[src/rtl/weighted_rr_arb_if.sv]
// Handshake bundle for weighted_rr_arb: N request channels in, one arbitrated stream out.
interface weighted_rr_arb_if #(
  parameter int unsigned p_num_reqs    = 4,
  parameter int unsigned p_data_width  = 32,
  parameter int unsigned p_weight_bits = 2
);
  logic [p_num_reqs-1:0]               in_val;
  logic [p_num_reqs-1:0]               in_rdy;
  logic [p_num_reqs*p_data_width-1:0]  in_data;
  logic [p_num_reqs-1:0]               in_last;
  logic [p_num_reqs*p_weight_bits-1:0] weight;
  logic                                out_val;
  logic                                out_rdy;
  logic [p_data_width-1:0]             out_data;
  logic                                out_last;
  logic [p_num_reqs-1:0]               gnt;

  modport slave (
    input  in_val, in_data, in_last, weight, out_rdy,
    output in_rdy, out_val, out_data, out_last, gnt
  );

  modport master (
    output in_val, in_data, in_last, weight, out_rdy,
    input  in_rdy, out_val, out_data, out_last, gnt
  );
endinterface

[src/rtl/weighted_rr_arb.sv]
// Burst-locked weighted round-robin arbiter: a winner keeps the bus for a whole burst and
// may win up to weight[i] consecutive bursts before the pointer moves past it.
module weighted_rr_arb #(
  parameter int unsigned p_num_reqs    = 4,
  parameter int unsigned p_data_width  = 32,
  parameter int unsigned p_weight_bits = 2
) (
  input  logic             clk,
  input  logic             rst,
  weighted_rr_arb_if.slave bus
);

  localparam int unsigned LP_IDX_W   = (p_num_reqs > 1) ? $clog2(p_num_reqs) : 1;
  localparam int unsigned LP_CNT_MAX = (1 << p_weight_bits) - 1;

  typedef enum logic {
    ST_IDLE   = 1'b0,
    ST_LOCKED = 1'b1
  } state_t;

  state_t                   r_state, w_state_nxt;
  logic [LP_IDX_W-1:0]      r_owner, w_owner_nxt;
  logic [LP_IDX_W-1:0]      r_ptr,   w_ptr_nxt;
  logic [LP_IDX_W-1:0]      r_lidx,  w_lidx_nxt;
  logic [p_weight_bits-1:0] r_cnt,   w_cnt_nxt;

  logic                     w_rr_found;
  logic [LP_IDX_W-1:0]      w_rr_idx;
  logic                     w_has_sel;
  logic [LP_IDX_W-1:0]      w_sel;
  logic [p_weight_bits-1:0] w_weight_sel;
  logic [p_weight_bits-1:0] w_weight_eff;
  logic [p_weight_bits:0]   w_n;
  logic                     w_xfer;
  logic                     w_done;

  // (base + off) mod N, with both operands already below N
  function automatic logic [LP_IDX_W-1:0] f_wrap(input logic [LP_IDX_W-1:0] base,
                                                 input int unsigned off);
    int unsigned v;
    v = 32'(base) + off;
    if (v >= p_num_reqs) v = v - p_num_reqs;
    return LP_IDX_W'(v);
  endfunction

  // First requester in scan order ptr, ptr+1, ..., wrapping
  always_comb begin
    w_rr_found = 1'b0;
    w_rr_idx   = '0;
    for (int unsigned k = 0; k < p_num_reqs; k++) begin
      if (!w_rr_found && bus.in_val[f_wrap(r_ptr, k)]) begin
        w_rr_found = 1'b1;
        w_rr_idx   = f_wrap(r_ptr, k);
      end
    end
  end

  assign w_sel     = (r_state == ST_LOCKED) ? r_owner : w_rr_idx;
  assign w_has_sel = !rst && ((r_state == ST_LOCKED) || w_rr_found);

  // Zero-latency mux from the selected channel to the output
  always_comb begin
    bus.gnt      = '0;
    bus.in_rdy   = '0;
    bus.out_val  = 1'b0;
    bus.out_data = '0;
    bus.out_last = 1'b0;
    w_weight_sel = '0;
    for (int unsigned i = 0; i < p_num_reqs; i++) begin
      if (w_has_sel && (w_sel == LP_IDX_W'(i))) begin
        bus.gnt[i]    = 1'b1;
        bus.in_rdy[i] = bus.out_rdy;
        bus.out_val   = bus.in_val[i];
        bus.out_data  = bus.in_data[i*p_data_width +: p_data_width];
        bus.out_last  = bus.in_last[i];
        w_weight_sel  = bus.weight[i*p_weight_bits +: p_weight_bits];
      end
    end
  end

  assign w_xfer       = bus.out_val & bus.out_rdy;
  assign w_done       = w_xfer & bus.out_last;
  assign w_weight_eff = (w_weight_sel == '0) ? p_weight_bits'(1) : w_weight_sel;

  // Consecutive-burst count, saturating at the counter's maximum
  always_comb begin
    w_n = (p_weight_bits+1)'(1);
    if (w_sel == r_lidx) begin
      w_n = {1'b0, r_cnt} + (p_weight_bits+1)'(1);
      if (w_n > (p_weight_bits+1)'(LP_CNT_MAX)) w_n = (p_weight_bits+1)'(LP_CNT_MAX);
    end
  end

  always_comb begin
    w_state_nxt = r_state;
    w_owner_nxt = r_owner;
    w_ptr_nxt   = r_ptr;
    w_cnt_nxt   = r_cnt;
    w_lidx_nxt  = r_lidx;
    case (r_state)
      ST_IDLE: begin
        if (w_xfer && !bus.out_last) begin
          w_state_nxt = ST_LOCKED;
          w_owner_nxt = w_sel;
        end
      end
      ST_LOCKED: begin
        if (w_done) w_state_nxt = ST_IDLE;
      end
      default: w_state_nxt = ST_IDLE;
    endcase
    if (w_done) begin
      w_lidx_nxt = w_sel;
      if (w_n >= {1'b0, w_weight_eff}) begin
        w_ptr_nxt = f_wrap(w_sel, 1);
        w_cnt_nxt = '0;
      end else begin
        w_ptr_nxt = w_sel;
        w_cnt_nxt = p_weight_bits'(w_n);
      end
    end
  end

  always_ff @(posedge clk) begin
    if (rst) begin
      r_state <= ST_IDLE;
      r_owner <= '0;
      r_ptr   <= '0;
      r_cnt   <= '0;
      r_lidx  <= '0;
    end else begin
      r_state <= w_state_nxt;
      r_owner <= w_owner_nxt;
      r_ptr   <= w_ptr_nxt;
      r_cnt   <= w_cnt_nxt;
      r_lidx  <= w_lidx_nxt;
    end
  end

endmodule

[src/flat_wrapper.sv]
// flat-port wrapper written by rule: the top's interface ports become plain ports
module weighted_rr_arb_flat 
#(
  parameter int unsigned p_num_reqs    = 4,
  parameter int unsigned p_data_width  = 32,
  parameter int unsigned p_weight_bits = 2
)
  (clk, rst, bus_in_val, bus_in_data, bus_in_last, bus_weight, bus_out_rdy, bus_in_rdy, bus_out_val, bus_out_data, bus_out_last, bus_gnt);
  weighted_rr_arb_if #(.p_num_reqs(p_num_reqs), .p_data_width(p_data_width), .p_weight_bits(p_weight_bits)) bus_i ();
  input  logic clk;
  input  logic rst;
  input wire logic [$bits(bus_i.in_val)-1:0] bus_in_val;
  input wire logic [$bits(bus_i.in_data)-1:0] bus_in_data;
  input wire logic [$bits(bus_i.in_last)-1:0] bus_in_last;
  input wire logic [$bits(bus_i.weight)-1:0] bus_weight;
  input wire logic [$bits(bus_i.out_rdy)-1:0] bus_out_rdy;
  output wire logic [$bits(bus_i.in_rdy)-1:0] bus_in_rdy;
  output wire logic [$bits(bus_i.out_val)-1:0] bus_out_val;
  output wire logic [$bits(bus_i.out_data)-1:0] bus_out_data;
  output wire logic [$bits(bus_i.out_last)-1:0] bus_out_last;
  output wire logic [$bits(bus_i.gnt)-1:0] bus_gnt;
  assign bus_i.in_val = bus_in_val;
  assign bus_i.in_data = bus_in_data;
  assign bus_i.in_last = bus_in_last;
  assign bus_i.weight = bus_weight;
  assign bus_i.out_rdy = bus_out_rdy;
  assign bus_in_rdy = bus_i.in_rdy;
  assign bus_out_val = bus_i.out_val;
  assign bus_out_data = bus_i.out_data;
  assign bus_out_last = bus_i.out_last;
  assign bus_gnt = bus_i.gnt;
  weighted_rr_arb #(.p_num_reqs(p_num_reqs), .p_data_width(p_data_width), .p_weight_bits(p_weight_bits)) u_core (.clk(clk), .rst(rst), .bus(bus_i));
endmodule
[config.mk]
export PLATFORM = asap7
export DESIGN_NAME = weighted_rr_arb_flat
export DESIGN_NICKNAME = d
export VERILOG_FILES = /design/src/rtl/weighted_rr_arb_if.sv /design/src/rtl/weighted_rr_arb.sv /design/src/flat_wrapper.sv
export SDC_FILE = /design/constraint.sdc
export NUM_CORES = 1
export LEC_CHECK = 0
export BUFFER_PORTS_ARGS = -buffer_cell BUFx2_ASAP7_75t_R
export CORE_UTILIZATION = 42
export CORNER = TC
export DETAILED_ROUTE_END_ITERATION = 7
export MAX_ROUTING_LAYER = M5
export PLACE_DENSITY = 0.89
export REMOVE_ABC_BUFFERS = 1
export SYNTH_ARGS = -nofsm -noshare
export SYNTH_HDL_FRONTEND = slang
export SYNTH_SLANG_ARGS = --single-unit
[constraint.sdc]
# times in ps, capacitances in fF
create_clock -name clk -period 1165 [get_ports clk]
set_clock_uncertainty 20 [all_clocks]
set_input_delay 349.5 -clock clk [delete_from_list [all_inputs] [get_ports clk]]
set_output_delay 349.5 -clock clk [all_outputs]
set_load 2 [all_outputs]
==> metrics.csv, run 1 <==
stage,metric,value,unit
power,switching_share,0.408,
detailed_routing,vias_per_cell,7.57,
synthesis,ys_top_cells_by_area,"AO222x2, DFFHQNx1, AO21x1, AO221x1, AO32x1",
clock_network,cts_setup_buffers,0,
timing,max_freq,0.931,GHz
clock_network,cts_tree,built,
timing,tns,0,ps
power,ir_worst_vdd,0.427,mV
die,rows,27,
final_layout,n_antenna_cell,0,
synthesis,syn_area,24.3,um2
timing,hold_viol,0,
clock_network,insertion_delay,39,ps
detailed_routing,routed_wl,1010,um
die,core_area,55.1,um2
synthesis,syn_inst,204,
power,p_int,0.0000407,W
hold_path,hold_depth,1,
clock_network,cts_resized,0,
synthesis,ys_seq_area_frac,0.108,
placed_design,pre_cts_ws,97.9,ps
timing,finalWorstSetupSlack,91.3,ps
die,initial_core_util,0.441,
clock_network,postCtsHoldBufs,0,
synthesis,avgSynthCellArea,0.119,um2
detailed_routing,drt-pass1-iter-count,4,
power,switchingPower,0.0000281,W
critical_path,reg2regPathDepth,10,
final_layout,syn2layout_area_growth,57.6,%
run,maxCapViolCount,0,
status,status,completed,
synthesis,synth_top_area_cell,AO222x2,
synthesis,synthDistinctLibCells,36,
clock_network,htree_num_levels,1,
power,seqPwrFrac,0.164,
detailed_routing,drc_errors,0,
critical_path,worstPathArrival,704,ps
critical_path,start_kind,input pin,
final_layout,num-fill-cells,313,
clock_network,path_clk_slew,17,ps
global_routing,grt_max_degree,35,
synthesis,ys_ff_latch,9,
placed_design,port_buffers,188,
synthesis,synth_top_area_share,0.137,
timing,post-route-min-period,1074,ps
timing,rsz0062_at_grt,no,
critical_path,required,796,ps
detailed_routing,drtIter0Drc,105,
die,io_pins,189,
timing,relSlewSlack,0.600,
detailed_routing,routedWlPerCell,2.33,um
timing,worst-slew-pin-transition,128,ps
placed_design,hpwlAfterDp,824,um
global_routing,globalRouteOverflowTotal,0,
timing,fin_crit_sh,0.922,
synthesis,ys_warn_count,1,
die,die_x,9.60,um
critical_path,crit_path_end_kind,output pin,
global_routing,grt_pass1_vias,3015,
timing,slew_viol_final,0,
clock_network,numCtsBuffers,3,
global_routing,grt_use_total,0.162,
clock_network,clock_sinks,9,
hold_path,hp-class,flip-flop to flip-flop,
timing,hold_ws,42.3,ps
die,dieArea,92.2,um2
clock_network,cts_max_path_buffers,2,
placed_design,finalWeightedCongestion,0.665,
detailed_routing,antenna_left,0,
power,power_frac_comb,0.741,
final_layout,drive_gt1_frac,0.643,
final_layout,fin_nets,526,
clock_network,cts_root_buf,BUFx2,
power,powerDensity,1800,mW/mm2
detailed_routing,num_vias,3270,
critical_path,crit_type,input pin to output pin,
die,die_h,9.60,um
critical_path,crit_path_max_fanout,20,
global_routing,grt_pass1_wl,1450,um
power,p_leak,33.6,nW
power,pwr-share-clk,0.096,
timing,finalSetupViolations,0,
sequential cells by signal (all words and copies together) (netlist names):
register,count
u_core.r_owner,2
u_core.r_cnt,2
u_core.r_ptr,2
u_core.r_state,1
u_core.r_lidx,2
power by group through the flow:
stage	Clock [W]	Combinational, W	Sequential, W
after floorplan	0	0.0000306	0.0000115
after global placement	0	0.0000505	0.0000116
after detailed placement	0	0.0000508	0.0000116
after CTS	0.00000665	0.0000510	0.0000113
after global routing	0.00000701	0.0000529	0.0000113
final	0.00000658	0.0000510	0.0000113
synthesized netlist by cell type (all sizes together):
cell type	n
AO21	29
BUF	20
AO222	19
AO221	15
AO32	14
AND3	13
INV	13
NAND2	12
AND2	9
DFFHQN	9
OR3	6
AND4	5
AOI21	5
OA211	5
OR4	5
AOI211	4
NOR2	4
AO33	2
AOI221	2
OA21	2
OA31	2
AND5	1
AO211	1
AO31	1
NAND3	1
OA22	1
OAI21	1
OR2	1
XNOR2	1
XOR2	1
placed cells by master (no fill, tap or decap), types with 5 or more instances in the layout:
master	netlist	routed
AND2x2	8	8
AND3x1	13	13
AND4x1	5	5
AO21x1	28	28
AO221x1	15	15
AO222x2	19	19
AO32x1	14	14
AOI21x1	5	5
BUFx2	16	192
DFFHQNx1	9	9
INVx1	11	11
NAND2x1	11	11
OA211x2	5	5
OR3x1	6	6
OR4x1	5	5
routing by layer:
metal / wire, um / global-route usage / vias to the layer above
M1: - / - / 1211
M2: 306 / 0.252 / 1606
M3: 429 / 0.240 / 341
M4: 160 / 0.0479 / 112
M5: 107 / 0.0667 / 0
M6: 0 / - / 0
M7: 0 / - / -
metrics by stage:
stage / power [W] / instances / instance area, um2 / util
after floorplan: 0.0000420 / 184 / 22.5 / -
after global placement: 0.0000621 / 428 / 38.0 / 0.689
final: 0.0000689 / 432 / 38.3 / 0.695
after global routing: 0.0000712 / 432 / 38.3 / 0.695
after detailed placement: 0.0000624 / 428 / 38.0 / 0.689
after CTS: 0.0000689 / 432 / 38.3 / 0.695
critical path: stages:
cell and delay [ps]:
BUFx2 24, INVx1 17, OR4x1 42, AO221x1 36
NAND3x1 46, AND3x1 80, BUFx3 53, AO21x1 27
BUFx2 21
layout make-up:
cell class / count / area (um2) / area share
Multi-Input combinational cell: 162 / 19.3 / 0.504
Timing Repair Buffer: 190 / 13.9 / 0.363
Sequential cell: 9 / 2.62 / 0.0685
Tap cell: 54 / 1.57 / 0.0411
Inverter: 13 / 0.612 / 0.0160
Clock buffer: 4 / 0.292 / 0.00762
final timing paths:
check,startpoint,endpoint,slack [ps]
setup reg to reg,u_core.r_ptr[1]$_SDFFE_PP0P_,u_core.r_ptr[0]$_SDFFE_PP0P_,634
hold / removal,u_core.r_lidx[0]$_SDFFE_PP0P_,u_core.r_lidx[0]$_SDFFE_PP0P_,42
hold reg to reg,u_core.r_lidx[0]$_SDFFE_PP0P_,u_core.r_lidx[0]$_SDFFE_PP0P_,42
setup / recovery,bus_in_val[2],bus_out_data[27],91
cell families after synthesis:
kind of cell | count (synthesis) | share of synthesized area
compound gates | 103 | 0.561
xor+xnor | 2 | 0.0132
buf+inv | 33 | 0.0972
flops | 9 | 0.108
simple gates | 57 | 0.220
Note: power is estimated with default switching activity, not from simulation.
==> inputs of run 2 (changes only) <==
ABC_AREA = 1   (was default)
CORE_UTILIZATION = 47   (was 42)
==> metrics.csv, run 2 <==
stage,metric,value,unit
final_layout,final_cells,529,
detailed_routing,antenna_left,0,
die,dieArea,107,um2
detailed_routing,wl_m2,312,um
detailed_routing,m3_length,537,um
placed_design,hpwlAfterDp,1030,um
timing,max_freq,0.880,GHz
synthesis,ys.flop_type,DFFHQNx1,
synthesis,syn_inst,290,
critical_path,crit_path_end_kind,output pin,
final_layout,num-fill-cells,345,
synthesis,synth.most_common_cell,NAND2x1,
placed_design,finalWeightedCongestion,0.747,
critical_path,crit_type,input pin to output pin,
synthesis,synthDistinctLibCells,30,
clock_network,clock_sinks,9,
run,maxCapViolCount,0,
power,powerDensity,2050,mW/mm2
clock_network,insertion_delay,41,ps
global_routing,grt_pass1_vias,3807,
clock_network,postCtsHoldBufs,0,
detailed_routing,routed_wl,1190,um
clock_network,cts_resized,0,
detailed_routing,wl_m4,213,um
timing,worst-slew-pin-transition,192,ps
power,power_frac_comb,0.783,
clock_network,cts_root_buf,BUFx2,
clock_network,path_clk_slew,22,ps
hold_path,hp-class,flip-flop to flip-flop,
timing,slew_viol_final,0,
timing,finalSetupViolations,0,
power,ir_worst_vdd,0.800,mV
detailed_routing,drc_errors,0,
detailed_routing,num_vias,3840,
timing,hold_viol,0,
placed_design,port_buffers,188,
timing,post-route-min-period,1137,ps
synthesis,synth_top_area_cell,AO221x1,
synthesis,ys_ff_latch,9,
final_layout,multi_input_area,26.6,um2
synthesis,ys_async_sr_fraction,0,
timing,tns,0,ps
power,p_leak,38.5,nW
synthesis,ys_seq_area_frac,0.0804,
die,io_pins,189,
die,core_area,66.9,um2
power,p_int,0.0000494,W
clock_network,cts_setup_buffers,0,
synthesis,ys_top_cells_by_count,"NAND2x1, AO221x1, AO32x1, NOR2x1, INVx1",
power,pwr-share-clk,0.101,
final_layout,regArea,2.62,um2
status,status,completed,
synthesis,avgSynthCellArea,0.113,um2
power,seqPwrFrac,0.116,
detailed_routing,vias_per_cell,7.26,
global_routing,grt_max_degree,38,
synthesis,ys_top_cells_by_area,"AO221x1, AO32x1, NAND2x1, NOR2x1, DFFHQNx1",
synthesis,syn_area,32.6,um2
final_layout,drive_gt1_frac,0.475,
detailed_routing,drt-pass1-iter-count,4,
power,switchingPower,0.0000475,W
clock_network,numCtsBuffers,3,
critical_path,start_kind,input pin,
placed_design,numPlacedInstances,525,
global_routing,grt_use_total,0.172,
detailed_routing,drtIter0Drc,127,
clock_network,cts_max_path_buffers,2,
global_routing,grt_pass1_wl,1820,um
die,initial_core_util,0.488,
final_layout,n_antenna_cell,0,
clock_network,cts_tree,built,
synthesis,ys_warn_count,1,
critical_path,required,796,ps
critical_path,crit_path_max_fanout,37,
timing,rsz0062_at_grt,no,
final_layout,final_cell_mix,"BUFx2, NAND2x1, NOR2x1, AO32x1, AO221x1",
power,switching_share,0.490,
detailed_routing,routedWlPerCell,2.25,um
global_routing,globalRouteOverflowTotal,0,
final_layout,syn2layout_area_growth,45.1,%
final_layout,fin_nets,617,
clock_network,htree_num_levels,1,
critical_path,worstPathArrival,767,ps
die,die_h,10.3,um
die,rows,30,
final_layout,mostFrequentLayoutCell,BUFx2,
synthesis,synth_top_area_share,0.143,
timing,relSlewSlack,0.402,
timing,fin_crit_sh,0.976,
die,die_x,10.3,um
==> run 2: metal layers <==
metal,vias to the layer above,share of wire,track usage
M1,1441,-,-
M2,1833,0.26,0.228
M3,433,0.45,0.256
M4,133,0.18,0.0853
M5,0,0.11,0.0829
M6,0,0,-
M7,-,0,-
==> run 2: layout make-up <==
class	count	share of cell area
Timing Repair Buffer	197	0.306
Sequential cell	9	0.0554
Inverter	32	0.0311
Clock buffer	4	0.00893
Tap cell	60	0.0369
Multi-Input combinational cell	227	0.562
==> run 2: logic make-up after synthesis <==
group | count (synthesis) | share of synthesized area
flip-flops | 9 | 0.0804
XOR/XNOR | 4 | 0.0197
AO/OA/AOI/OAI | 104 | 0.401
AND/OR/NAND/NOR | 119 | 0.395
buffers and inverters | 54 | 0.105
==> run 2: metrics by stage <==
| step | total power, W | utilization | area, um2 | setup slack (ps) | hold WS [ps] |
|---|---|---|---|---|---|
| after global placement | 0.0000862 | 0.702 | 46.9 | 40.2 | 42.1 |
| final | 0.0000969 | 0.708 | 47.4 | 28.0 | 43.9 |
| after floorplan | 0.0000595 | - | 30.7 | 1.13 | 39.2 |
| after global routing | 0.000100 | 0.708 | 47.4 | 12.0 | 46.9 |
| after CTS | 0.0000967 | 0.708 | 47.4 | 34.1 | 43.2 |
| after detailed placement | 0.0000870 | 0.702 | 46.9 | 34.6 | 43.3 |
==> run 2: final timing paths <==
| kind | startpoint | end | slack (ps) | cells past startpoint |
|---|---|---|---|---|
| hold reg to reg | u_core.r_lidx[1]$_SDFFE_PP0P_ | u_core.r_lidx[1]$_SDFFE_PP0P_ | 44 | 1 |
| setup reg to reg | u_core.r_ptr[0]$_SDFFE_PP0P_ | u_core.r_lidx[0]$_SDFFE_PP0P_ | 545 | 15 |
| setup / recovery | bus_in_val[2] | bus_out_data[13] | 28 | 13 |
| hold / removal | u_core.r_lidx[1]$_SDFFE_PP0P_ | u_core.r_lidx[1]$_SDFFE_PP0P_ | 44 | 1 |
==> run 2: power groups by stage <==
stage	clock [W]	sequential, W	combinational, W
after floorplan	0	0.0000114	0.0000481
after CTS	0.00000978	0.0000112	0.0000757
final	0.00000981	0.0000112	0.0000759
after global routing	0.0000103	0.0000112	0.0000785
after global placement	0	0.0000115	0.0000747
after detailed placement	0	0.0000116	0.0000755
==> run 2: worst max-delay path, stage by stage <==
cell	delay (ps)
BUFx2	25
INVx1	24
NAND2x1	17
NAND2x1	24
NAND2x2	25
NOR3x1	22
NOR2x1	16
AOI21x1	29
NAND2x2	51
NOR2x2	66
AO32x1	55
AO221x1	32
BUFx2	23
==> inputs of run 3 (changes only) <==
--- a/config.mk
+++ b/config.mk
@@ -8,2 +8,3 @@
 export ABC_AREA = 1
+export ABC_CLOCK_PERIOD_IN_PS = 1165
 export BUFFER_PORTS_ARGS = -buffer_cell BUFx2_ASAP7_75t_R
==> constraint.sdc (replaced) <==
# times in ps, capacitances in fF
create_clock -name clk -period 1165 [get_ports clk]
set_clock_uncertainty 20 [all_clocks]
set_input_delay 233 -clock clk [delete_from_list [all_inputs] [get_ports clk]]
set_output_delay 233 -clock clk [all_outputs]
set_load 2 [all_outputs]
==> metrics.csv, run 3 (synthesis results as in run 2) <==
stage,metric,value,unit
detailed_routing,num_vias,3806,
final_layout,mostFrequentLayoutCell,BUFx2,
final_layout,num-fill-cells,370,
clock_network,clock_sinks,9,
timing,relSlewSlack,0.181,
final_layout,drive_gt1_frac,0.466,
timing,finalWorstSetupSlack,212,ps
die,dieArea,107,um2
critical_path,reg2regPathDepth,15,
die,rows,30,
critical_path,startpoint,bus_in_val[2],
clock_network,cts_root_buf,BUFx2,
timing,hold_ws,44.8,ps
placed_design,finalWeightedCongestion,0.798,
critical_path,critPathSlowestCell,NOR2x2,
clock_network,cts_setup_buffers,0,
final_layout,post-route-util,0.695,
detailed_routing,routed_wl,1170,um
critical_path,reg2reg_to,u_core.r_cnt[0]$_SDFFE_PP0P_,
clock_network,insertion_delay,39,ps
final_layout,fin_nets,609,
clock_network,cts_tree,built,
die,io_pins,189,
clock_network,htree_num_levels,1,
detailed_routing,drtIter0Drc,234,
global_routing,grt_use_total,0.166,
placed_design,pre_cts_ws,221,ps
die,core_area,66.9,um2
die,die_x,10.3,um
global_routing,grt_pass1_wl,1760,um
critical_path,start_kind,input pin,
global_routing,grt_max_degree,38,
timing,post-route-min-period,953,ps
final_layout,fin_area,46.5,um2
clock_network,numCtsBuffers,3,
critical_path,r2r_slack,504,ps
critical_path,crit_type,input pin to output pin,
critical_path,slowest_delay,68,ps
die,die_h,10.3,um
clock_network,cts_resized,0,
placed_design,port_buffers,188,
timing,slew_viol_final,0,
critical_path,crit_path_end_kind,output pin,
global_routing,globalRouteOverflowTotal,0,
detailed_routing,vias_per_cell,7.31,
final_layout,n_antenna_cell,0,
die,initial_core_util,0.488,
critical_path,worstPathArrival,700,ps
power,p_leak,37.2,nW
placed_design,hpwlAfterDp,997,um
timing,tns,0,ps
critical_path,path_common_cell,NAND2x1,
timing,finalSetupViolations,0,
critical_path,r2r_start,u_core.r_ptr[0]$_SDFFE_PP0P_,
clock_network,postCtsHoldBufs,0,
detailed_routing,drt-pass1-iter-count,4,
power,powerDensity,1960,mW/mm2
timing,max_freq,1.05,GHz
power,ir_worst_vdd,0.598,mV
global_routing,grt_pass1_vias,3722,
hold_path,hold_depth,1,
detailed_routing,routedWlPerCell,2.24,um
hold_path,hp-class,flip-flop to flip-flop,
timing,hold_viol,0,
detailed_routing,drc_errors,0,
critical_path,crit_path_max_fanout,36,
clock_network,cts_max_path_buffers,2,
final_layout,syn2layout_area_growth,42.6,%
timing,worst-slew-pin-transition,262,ps
timing,rsz0062_at_grt,no,
detailed_routing,antenna_left,0,
placed_design,postPlaceCellArea,46.2,um2
timing,fin_crit_sh,0.818,
run,maxCapViolCount,0,
critical_path,required,912,ps
clock_network,path_clk_slew,18,ps
status,status,completed,
critical_path,critical_path.endpoint,bus_out_data[31],
final_layout,final_cell_mix,"BUFx2, NAND2x1, NOR2x1, AO32x1, AO221x1",
critical_path,crit_chain,BUFx2 > INVx1 > NAND2x1 > NAND2x1 > NAND2x2 > NOR2x1 > NAND2x1 > NAND2x1 > AOI21x1 > BUFx3 > NOR2x2 > AO32x1 > AO221x1 > BUFx2,
run 3: changes by cell type in the layout (fill, tap and decap cells not counted), sizes merged:
| cell | delta |
|---|---|
| BUF | -8 |
run 3: layout make-up:
| class | instances | area, um2 | share of cell area |
|---|---|---|---|
| flip-flops and latches | 9 | 2.62 | 0.0564 |
| clock buffers | 4 | 0.292 | 0.00627 |
| multi-input cells | 227 | 26.6 | 0.572 |
| inverters | 32 | 1.47 | 0.0316 |
| well taps | 60 | 1.75 | 0.0376 |
| repair buffers | 189 | 13.8 | 0.296 |
run 3: power by group:
group / internal (W) / switching, W / leakage [nW]
sequential: 0.0000102 / 0.000000993 / 1.98
combinational: 0.0000314 / 0.0000420 / 34.9
clock: 0.00000347 / 0.00000330 / 0.273
run 3: worst max-delay path: cells and delay by family:
| kind | cells | cell delay [ps] |
|---|---|---|
| and+or+nand+nor | 7 | 181 |
| buffers and inverters | 4 | 137 |
| AOI/OAI and AO/OA | 3 | 137 |
run 3: routing by layer:
layer	share of wire	wire length [um]	track usage	vias to the layer above
M7	0	0	-	-
M6	0	0	-	0
M5	0.11	123	0.0744	0
M4	0.19	222	0.0879	139
M3	0.45	529	0.248	447
M2	0.25	289	0.218	1795
M1	-	-	-	1425
run 3: worst min path at each step:
| stage | startpoint | end | slack, ps |
|---|---|---|---|
| after floorplan | u_core.r_lidx[1]$_SDFFE_PP0P_ | u_core.r_lidx[1]$_SDFFE_PP0P_ | 39 |
| after global routing | u_core.r_lidx[1]$_SDFFE_PP0P_ | u_core.r_lidx[1]$_SDFFE_PP0P_ | 46 |
| after global placement | u_core.r_lidx[1]$_SDFFE_PP0P_ | u_core.r_lidx[1]$_SDFFE_PP0P_ | 43 |
| after CTS | u_core.r_lidx[1]$_SDFFE_PP0P_ | u_core.r_lidx[1]$_SDFFE_PP0P_ | 45 |
| final | u_core.r_lidx[1]$_SDFFE_PP0P_ | u_core.r_lidx[1]$_SDFFE_PP0P_ | 45 |
| after detailed placement | u_core.r_lidx[1]$_SDFFE_PP0P_ | u_core.r_lidx[1]$_SDFFE_PP0P_ | 44 |
run 3: stage by stage:
step / total power (W) / instances
after floorplan: 0.0000595 / 268
after global placement: 0.0000841 / 517
after detailed placement: 0.0000848 / 517
after CTS: 0.0000913 / 521
after global routing: 0.0000944 / 521
final: 0.0000914 / 521
